**src/rtl/decode_ctrl_pipe.sv**
```systemverilog
// decode_ctrl_pipe: RV64 decode with in-ID branch resolution, load-use and divide
// issue stalls, feeding a valid/ready ID/EX pipeline register.
module decode_ctrl_pipe #(
    parameter int INST_WIDTH   = 32,
    parameter int ADDR_WIDTH   = 64,
    parameter int PC_TYPE_NUM  = 4,
    parameter int IMM_TYPE_NUM = 8,
    parameter int DIV_CYCLES   = 4,
    localparam int PC_SEL_W    = $clog2(PC_TYPE_NUM),
    localparam int IMM_SEL_W   = $clog2(IMM_TYPE_NUM)
) (
    input  logic                  clk,
    input  logic                  rst_n,
    input  logic                  flush,
    input  logic                  if_valid,
    output logic                  id_ready,
    input  logic [INST_WIDTH-1:0] inst,
    input  logic [ADDR_WIDTH-1:0] pc,
    input  logic                  is_equal,
    input  logic                  is_lt,
    input  logic                  is_ltu,
    output logic [PC_SEL_W-1:0]   pc_sel,
    output logic                  redirect,
    input  logic                  ex_ready,
    output logic                  ex_valid,
    output logic [ADDR_WIDTH-1:0] ex_pc,
    output logic [4:0]            ex_rd,
    output logic [4:0]            ex_rs1,
    output logic [4:0]            ex_rs2,
    output logic [IMM_SEL_W-1:0]  ex_imm_sel,
    output logic                  ex_has_imm,
    output logic                  ex_w_en,
    output logic                  ex_is_load,
    output logic                  ex_is_store,
    output logic                  ex_is_mdiv
);

    localparam logic [6:0] OP_LUI      = 7'b0110111;
    localparam logic [6:0] OP_AUIPC    = 7'b0010111;
    localparam logic [6:0] OP_JAL      = 7'b1101111;
    localparam logic [6:0] OP_JALR     = 7'b1100111;
    localparam logic [6:0] OP_BRANCH   = 7'b1100011;
    localparam logic [6:0] OP_LOAD     = 7'b0000011;
    localparam logic [6:0] OP_LOAD_FP  = 7'b0000111;
    localparam logic [6:0] OP_STORE    = 7'b0100011;
    localparam logic [6:0] OP_STORE_FP = 7'b0100111;
    localparam logic [6:0] OP_IMM      = 7'b0010011;
    localparam logic [6:0] OP_IMM_32   = 7'b0011011;
    localparam logic [6:0] OP_OP       = 7'b0110011;
    localparam logic [6:0] OP_OP_32    = 7'b0111011;

    localparam logic [IMM_SEL_W-1:0] IMM_I     = IMM_SEL_W'(0);
    localparam logic [IMM_SEL_W-1:0] IMM_SHAMT = IMM_SEL_W'(1);
    localparam logic [IMM_SEL_W-1:0] IMM_S     = IMM_SEL_W'(2);
    localparam logic [IMM_SEL_W-1:0] IMM_U     = IMM_SEL_W'(3);
    localparam logic [IMM_SEL_W-1:0] IMM_B     = IMM_SEL_W'(4);
    localparam logic [IMM_SEL_W-1:0] IMM_J     = IMM_SEL_W'(5);

    localparam logic [PC_SEL_W-1:0] PC_SEQ    = PC_SEL_W'(0);
    localparam logic [PC_SEL_W-1:0] PC_BRANCH = PC_SEL_W'(1);
    localparam logic [PC_SEL_W-1:0] PC_JALR   = PC_SEL_W'(2);
    localparam logic [PC_SEL_W-1:0] PC_JAL    = PC_SEL_W'(3);

    localparam int CNT_W = (DIV_CYCLES > 0) ? $clog2(DIV_CYCLES + 1) : 1;

    typedef enum logic {ST_RUN, ST_MDIV} state_t;

    logic [6:0] opcode;
    logic [6:0] funct7;
    logic [2:0] funct3;
    logic [4:0] rd;
    logic [4:0] rs1;
    logic [4:0] rs2;

    assign opcode = inst[6:0];
    assign rd     = inst[11:7];
    assign funct3 = inst[14:12];
    assign rs1    = inst[19:15];
    assign rs2    = inst[24:20];
    assign funct7 = inst[31:25];

    logic                 dec_w_en;
    logic                 dec_load;
    logic                 dec_store;
    logic                 dec_mdiv;
    logic                 dec_has_imm;
    logic [IMM_SEL_W-1:0] dec_imm_sel;
    logic                 uses_rs1;
    logic                 uses_rs2;
    logic                 is_branch;
    logic                 is_jal;
    logic                 is_jalr;

    // NOTE: every output of a combinational block gets a default first, so no
    // path through the case can leave a value held and infer a latch.
    always_comb begin
        dec_w_en    = 1'b0;
        dec_load    = 1'b0;
        dec_store   = 1'b0;
        dec_mdiv    = 1'b0;
        dec_has_imm = 1'b0;
        dec_imm_sel = IMM_I;
        uses_rs1    = 1'b0;
        uses_rs2    = 1'b0;
        is_branch   = 1'b0;
        is_jal      = 1'b0;
        is_jalr     = 1'b0;
        case (opcode)
            OP_LUI, OP_AUIPC: begin
                dec_w_en    = 1'b1;
                dec_has_imm = 1'b1;
                dec_imm_sel = IMM_U;
            end
            OP_JAL: begin
                dec_w_en    = 1'b1;
                dec_has_imm = 1'b1;
                dec_imm_sel = IMM_J;
                is_jal      = 1'b1;
            end
            OP_JALR: begin
                dec_w_en    = 1'b1;
                dec_has_imm = 1'b1;
                uses_rs1    = 1'b1;
                is_jalr     = 1'b1;
            end
            OP_BRANCH: begin
                dec_imm_sel = IMM_B;
                uses_rs1    = 1'b1;
                uses_rs2    = 1'b1;
                is_branch   = 1'b1;
            end
            OP_LOAD, OP_LOAD_FP: begin
                dec_w_en    = (opcode == OP_LOAD);
                dec_load    = 1'b1;
                dec_has_imm = 1'b1;
                uses_rs1    = 1'b1;
            end
            OP_STORE, OP_STORE_FP: begin
                dec_store   = 1'b1;
                dec_has_imm = 1'b1;
                dec_imm_sel = IMM_S;
                uses_rs1    = 1'b1;
                uses_rs2    = 1'b1;
            end
            OP_IMM, OP_IMM_32: begin
                dec_w_en    = 1'b1;
                dec_has_imm = 1'b1;
                dec_imm_sel = (funct3[1:0] == 2'b01) ? IMM_SHAMT : IMM_I;
                uses_rs1    = 1'b1;
            end
            OP_OP, OP_OP_32: begin
                dec_w_en    = 1'b1;
                dec_mdiv    = (funct7 == 7'b0000001) && funct3[2];
                uses_rs1    = 1'b1;
                uses_rs2    = 1'b1;
            end
            default: ;
        endcase
    end

    logic br_taken;

    always_comb begin
        case (funct3)
            3'b000:  br_taken = is_equal;
            3'b001:  br_taken = ~is_equal;
            3'b100:  br_taken = is_lt;
            3'b101:  br_taken = ~is_lt;
            3'b110:  br_taken = is_ltu;
            3'b111:  br_taken = ~is_ltu;
            default: br_taken = 1'b0;
        endcase
    end

    logic   advance;
    logic   accept;
    logic   hazard;
    state_t state;
    state_t state_next;
    logic [CNT_W-1:0] div_cnt;
    logic [CNT_W-1:0] div_cnt_next;

    assign advance = ex_ready | ~ex_valid;
    assign accept  = if_valid & id_ready;
    // rd==0 loads never produce a dependency, even though the index matches x0 readers.
    assign hazard  = ex_valid & ex_is_load & (ex_rd != 5'd0) &
                     ((uses_rs1 & (rs1 == ex_rd)) | (uses_rs2 & (rs2 == ex_rd)));

    // NOTE: sequential state uses non-blocking assignments so every register
    // samples pre-edge values regardless of statement order.
    always_ff @(posedge clk or negedge rst_n) begin
        if (!rst_n) begin
            state   <= ST_RUN;
            div_cnt <= '0;
        end else begin
            state   <= state_next;
            div_cnt <= div_cnt_next;
        end
    end

    always_comb begin
        state_next   = state;
        div_cnt_next = div_cnt;
        if (flush) begin
            state_next   = ST_RUN;
            div_cnt_next = '0;
        end else begin
            case (state)
                ST_RUN: begin
                    if (accept && dec_mdiv && (DIV_CYCLES > 0)) begin
                        state_next   = ST_MDIV;
                        div_cnt_next = CNT_W'(DIV_CYCLES);
                    end
                end
                ST_MDIV: begin
                    if (advance) begin
                        if (div_cnt == CNT_W'(1)) begin
                            state_next   = ST_RUN;
                            div_cnt_next = '0;
                        end else begin
                            div_cnt_next = div_cnt - CNT_W'(1);
                        end
                    end
                end
                default: begin
                    state_next   = ST_RUN;
                    div_cnt_next = '0;
                end
            endcase
        end
    end

    // rst_n gates id_ready so nothing is accepted while reset is asserted.
    always_comb begin
        id_ready = rst_n & advance & (state == ST_RUN) & ~hazard & ~flush;
    end

    always_comb begin
        pc_sel   = PC_SEQ;
        redirect = 1'b0;
        if (accept) begin
            if (is_branch && br_taken) begin
                pc_sel   = PC_BRANCH;
                redirect = 1'b1;
            end else if (is_jalr) begin
                pc_sel   = PC_JALR;
                redirect = 1'b1;
            end else if (is_jal) begin
                pc_sel   = PC_JAL;
                redirect = 1'b1;
            end
        end
    end

    // Data fields only load on accept; bubbles clear just the side-effecting controls.
    always_ff @(posedge clk or negedge rst_n) begin
        if (!rst_n) begin
            ex_valid    <= 1'b0;
            ex_pc       <= '0;
            ex_rd       <= '0;
            ex_rs1      <= '0;
            ex_rs2      <= '0;
            ex_imm_sel  <= '0;
            ex_has_imm  <= 1'b0;
            ex_w_en     <= 1'b0;
            ex_is_load  <= 1'b0;
            ex_is_store <= 1'b0;
            ex_is_mdiv  <= 1'b0;
        end else if (flush) begin
            ex_valid    <= 1'b0;
            ex_w_en     <= 1'b0;
            ex_is_load  <= 1'b0;
            ex_is_store <= 1'b0;
            ex_is_mdiv  <= 1'b0;
        end else if (advance) begin
            ex_valid    <= accept;
            ex_w_en     <= accept & dec_w_en & (rd != 5'd0);
            ex_is_load  <= accept & dec_load;
            ex_is_store <= accept & dec_store;
            ex_is_mdiv  <= accept & dec_mdiv;
            if (accept) begin
                ex_pc      <= pc;
                ex_rd      <= rd;
                ex_rs1     <= rs1;
                ex_rs2     <= rs2;
                ex_imm_sel <= dec_imm_sel;
                ex_has_imm <= dec_has_imm;
            end
        end
    end

endmodule

```
**config.mk**
```make
export PLATFORM = ihp-sg13g2
export DESIGN_NAME = decode_ctrl_pipe
export DESIGN_NICKNAME = d
export VERILOG_FILES = /design/src/rtl/decode_ctrl_pipe.sv
export SDC_FILE = /design/constraint.sdc
export NUM_CORES = 1
export LEC_CHECK = 0
export ABC_AREA = 1
export BUFFER_PORTS_ARGS = -buffer_cell sg13g2_buf_2
export CORE_MARGIN = 20
export CORE_UTILIZATION = 50
export CTS_BUF_LIST = sg13g2_buf_4 sg13g2_buf_8
export DETAILED_ROUTE_END_ITERATION = 10
export MAX_ROUTING_LAYER = Metal4
export PLACE_DENSITY = 0.9
export SLEW_MARGIN = 25
export SYNTH_ARGS = -nofsm -noshare
export SYNTH_HDL_FRONTEND = slang
export SYNTH_SLANG_ARGS = --single-unit
```
**constraint.sdc**
```tcl
create_clock -name clk -period 4.05 [get_ports clk]
set_clock_uncertainty 0.2 [all_clocks]
set_input_delay 1.0125 -clock clk [delete_from_list [all_inputs] [get_ports clk]]
set_output_delay 1.0125 -clock clk [all_outputs]
set_load 0.01 [all_outputs]
```
### After elaboration in Yosys (flattened, before gate mapping)

Index checks and enable logic that the tools add are counted.

* bits in registers: 92
* bits of input ports: 104
* word-level logic and storage cells: 122
* output and inout port bits: 92

* muxes and demuxes: 41
* eq/ne operators: 25
* reduce and logical (&&, ||, !) cells: 18
* add/subtract/negate cells: 1
* bitwise logic cells: 24

Operators by type and width (number)
* $eq 7x6->1 const B: 5
* $mux 1: 28
* $eq 7x5->1 const B: 3
* $eq 7x7->1 const B: 3
* $reduce_or 10->1: 2
* $and 1x1->1: 15
* $pmux 3 s5: 1
* $eq 3x3->1 const B: 4
* $mux 3: 4
* $eq 5x5->1: 2
* $reduce_bool 5->1: 2
* $reduce_or 2->1: 5
* $mux 2: 4
* $reduce_or 8->1: 1
* $eq 7x1->1 const B: 1
* $eq 7x2->1 const B: 1
* $eq 7x3->1 const B: 1
* $not 1->1: 7
* $eq 3x1->1 const B: 2
* $ne 3x3->1 const B: 2
* $pmux 1 s6: 1
* $pmux 3 s2: 1
* $reduce_or 5->1: 1
* $pmux 1 s2: 2
* 8 further kinds: 11

### Longest topological paths before layout

* depth in word-level cells: 14
* mapped depth: 14

### Worst setup path before layout

OpenSTA, ideal clock, no wires.

* path kind: input -> output
* start: input port inst[3]
* end: output port redirect
* slack: 0.914 ns
* cell stages on the path: 12
* data required time: 2.838 ns
* arrival time: 1.924 ns
* path buffers: 1
* cells stage by stage: inv_2 > nor2b_2 > nand3_1 > nand3_1 > nand2_1 > nand2_1 > nand2_2 > and2_2 > nand2_2 > buf_16 > nor2_1 > nand2b_1

* cells in the longest elaborated chain, start to end: 11
* elaborated cells between the ends (all ways): 31
* those cells by class: eq/ne: 11; mux: 9; bitwise: 8; reduce/logical: 3

RTL lines
* start: declaration: RTL line 17 `input logic [INST_WIDTH-1:0] inst,`
* $eq 7x2->1 (tied with other cells): RTL line 108 `case (opcode)`
* $reduce_or 10->1 (no line) or $reduce_or 5->1 (tied branches)
* $mux 1: RTL line 108
* $and 1x1->1: RTL line 187 `((uses_rs1 & (rs1 == ex_rd)) | (uses_rs2 & (rs2 == ex_rd)));`
* $or 1x1->1 *: RTL line 187
* $and 1x1->1 *: RTL line 186 `assign hazard = ex_valid & ex_is_load & (ex_rd != 5'd0) &`
* $not 1->1 *: RTL line 235 `id_ready = rst_n & advance & (state == ST_RUN) & ~hazard & ~flush;`
* $and 1x1->1 * (2 in a row): RTL line 235
* via id_ready: RTL line 16 `output logic id_ready,`
* $and 1x1->1 *: RTL line 184 `assign accept = if_valid & id_ready;`
* $mux 1 *: RTL line 241 `if (accept) begin`
* end: declaration: RTL line 23 `output logic redirect,`

The timed path passes the listed nets; every way through them passes the cells marked *.

### Worst setup path in the final report

* start: input port inst[5]
* end: output port pc_sel[0]

* cells in the longest elaborated chain, start to end: 11
* elaborated cells between the ends (all ways): 31
* those cells by class: eq/ne: 11; mux: 9; bitwise: 8; reduce/logical: 3

RTL lines
* $eq 7x2->1 (tied with other cells): RTL line 108
* $reduce_or 10->1 (no line) or $reduce_or 5->1 (tied branches)
* $mux 1: RTL line 108
* $and 1x1->1: RTL line 187
* $or 1x1->1: RTL line 187
* $and 1x1->1: RTL line 186
* $not 1->1: RTL line 235
* $and 1x1->1 (2 in a row): RTL line 235
* $and 1x1->1: RTL line 184
* $mux 2 *: RTL line 241
* end: declaration: RTL line 22 `output logic [PC_SEL_W-1:0] pc_sel,`

Every way passes the cells marked *; elsewhere a longest branch is shown, timed or not.

==> reports/results.txt <==
Fmax - 290.3 MHz
Critical Path Fanout Max - 8
count leader, synth - dfrbpq_1
Final Slew Violations - 0
clock power share - 22.1%
die width - 162.9 µm
post-route ant nets - 0
antenna violations before repair - 0
final-report hold violation count - 0
cell area after synthesis - 0.007555 mm²
CP arrival - 2.23 ns
Pleak - 381.2 nW
R2R Setup Slk - 1.76 ns
crit-path max cell delay - 0.20 ns
area share of the largest cell type after synthesis - 59.65%
switching part of the total power - 18.45%
RR Endpoint - ex_pc[35]$_DFFE_PN0P_
crit share post-route - 85.06%
fillers - 658
dpl ws - 0.6188 ns
gr ovfl total - 0
area of placed instances - 0.009096 mm²
total power draw - 0.002352 W
die area - 0.02654 mm²
Clock Latency Late Sink - 0.33 ns
Setup crit start kind - primary input
DRC - 0
worst setup margin - 0.6052 ns
endpoint class of the critical path - output pin
Tot GR Track Use - 12.31%
synthesis-stage register bit count - 92
hold depth - 2
Cells after Synth - 324
number of cell rows - 31
GPL Wtd Cong - 0.7588
Root Driver - buf_4
Metal3 wire len - 7846 µm
worst hold start - ex_is_store$_DFFE_PN0P_
Setup CP Type - in2out
RSZ-0062 raised after global routing - false
Reg2Reg Depth - 15
Mapped Nets - 428
Hold WC Path Type - reg2reg
final setup fails - 0
P_sw - 0.0004341 W
Endpoint, Worst Hold - ex_is_store$_DFFE_PN0P_
failing checks - fanout limit
cell accounting for the most synthesized area - dfrbpq_1
Int Pwr - 0.001918 W
Starting Density - 52.68%
DP HPWL - 14640 µm
outcome - complete, but fails checks
WL Metal4 - 385 µm
Antenna Cells - 0
CTS Sinks - 92
Die Y - 162.9 µm
Comb pwr share - 15.0%
drt wl/cell - 30.99 µm
most frequently used flop master after synthesis - dfrbpq_1
cts repair resizes - 0
min Tclk post-route - 3.445 ns
largest cells by area after synthesis - dfrbpq_1 (60%), mux2_1 (18%), buf_16 (5.4%)
Fin Setup TNS - 0 ns
drt initial violations - 191
first drt pass iteration count - 4
slowest CP cell - buf_1
Slew @ Worst Pin - 0.2321 ns
PwrDens - 247.4 mW/mm²
layout cell share with drive strength beyond 1 - 39.07%
global-route wire length before repair - 25690 µm
DRT Wirelength - 17290 µm
Worst Path Required - 2.84 ns
I/O pins - 196
nets - 660
Synth Warn # - 1
# Taps - 0
synthesized area per cell - 23.32 µm²
synthesis-to-layout area growth - 25.86%
TritonCTS Buffers - 17
worst flop-to-flop path startpoint - ex_rd[1]$_DFFE_PN0P_
Util after Layout - 66.30%
vias in the first global route - 3529
Post-CTS Setup Inserts - 0
worst vdd ir - 2684 µV
Post-synth top cells - dfrbpq_1 (92), mux2_1 (76), nand2_1 (30)
max-fanout violation count - 1
max cap viols - 0
vias - 3179
sequential area share after synthesis - 59.65%
synth unique cells - 24
area of the core - 0.01434 mm²
CTS tree - done
max-slew headroom at the worst pin - 90.74%
Reg power frac - 62.9%
worst-case clock buffer depth - 2
Reg clk slew, reported paths - 0.04 ns
pin count of the biggest net entering global routing - 17
Design Area, Final - 0.009509 mm²
H-tree depth - 4
Vias/cell - 5.697
CP Cell Sequence - buf_2 > inv_1 > nor2_1 > nand3_1 > nand3_1 > nand2_1 > nand2_1 > nand2_2 > and2_2 > nand2_2 > buf_1 > o21ai_1 > buf_2
Port Buffer Count - 195
Metal2 Routed Length - 9061 µm
post-cts hold buffer count - 0
-- layout make-up --
| class | instances | area [µm²] | area share, % |
|---|---|---|---|
| Clock buffer | 17 | 391.9 | 4.121 |
| Clock inverter | 4 | 21.77 | 0.2290 |
| Inverter | 22 | 121.6 | 1.278 |
| Multi-Input combinational cell | 200 | 2495 | 26.24 |
| Sequential cell | 92 | 4507 | 47.40 |
| Timing Repair Buffer | 223 | 1972 | 20.74 |
-- how the worst max path moves through the flow --
stage                           end  depth (start not counted)      from
after detailed placement  pc_sel[0]                         13   inst[5]
after CTS                 pc_sel[0]                         13   inst[5]
after global routing      pc_sel[0]                         13   inst[5]
final                     pc_sel[0]                         13   inst[5]
after floorplan            redirect                         12   inst[3]
after global placement    pc_sel[0]                         12  inst[22]
-- worst max-delay path: cells and delay by family --
kind                   cells  cell delay, ns
AO/OA/AOI/OAI              1            0.11
buffers and inverters      4            0.43
AND/OR/NAND/NOR            8            0.69
-- power by group through the flow --
stage	Sequential, W	Combinational (W)	Clock (W)
final	0.00148	0.000352	0.000521
after detailed placement	0.00149	0.000359	0
after floorplan	0.00151	0.000133	0
after CTS	0.00148	0.000357	0.000530
after global routing	0.00149	0.000382	0.000566
after global placement	0.00149	0.000347	0
-- cell families after synthesis --
logic type,share of synthesized area [%]
AND/OR/NAND/NOR,10.35
flip-flops,59.65
multiplexers,18.25
buffers and inverters,7.325
AO/OA/AOI/OAI,2.690
XOR/XNOR,1.729
-- sequential cells by signal, indices dropped and copies added, names as in the netlist --
register     flops
ex_is_store      1
ex_imm_sel       3
ex_rd            5
ex_rs2           5
ex_pc           64
ex_has_imm       1
ex_rs1           5
div_cnt          3
ex_valid         1
ex_w_en          1
state            1
ex_is_load       1
ex_is_mdiv       1
-- per-layer routing --
metal | up-vias | track usage, % | part of all wire [%]
Metal3 | 73 | 14.10 | 45
Metal2 | 1459 | 22.06 | 52
Metal5 | - | - | 0
Metal1 | 1647 | - | -
Metal4 | 0 | 0.2246 | 2.2
-- layout by cell type (no fill, tap or decap), types with 2 or more instances in the layout --
cell,count
inv_1,25
nor4_1,3
xnor2_1,6
nand3_1,16
nand4_1,3
o21ai_1,18
dfrbpq_1,92
mux2_1,76
nand2b_1,3
nor3_1,6
a21oi_1,3
buf_2,195
and2_1,2
xor2_1,3
nand2_1,30
nor2_1,18
buf_8,16
nor2b_1,6
buf_1,28
nand2_2,3
-- per-stage QoR --
step                instances  hold WS (ns)
floorplan                 324       0.08777
global placement          537       0.08422
detailed placement        537       0.08519
CTS                       558       0.09504
global route              558        0.1180
finish                    558       0.09289
(Power assumes the default switching activity.)
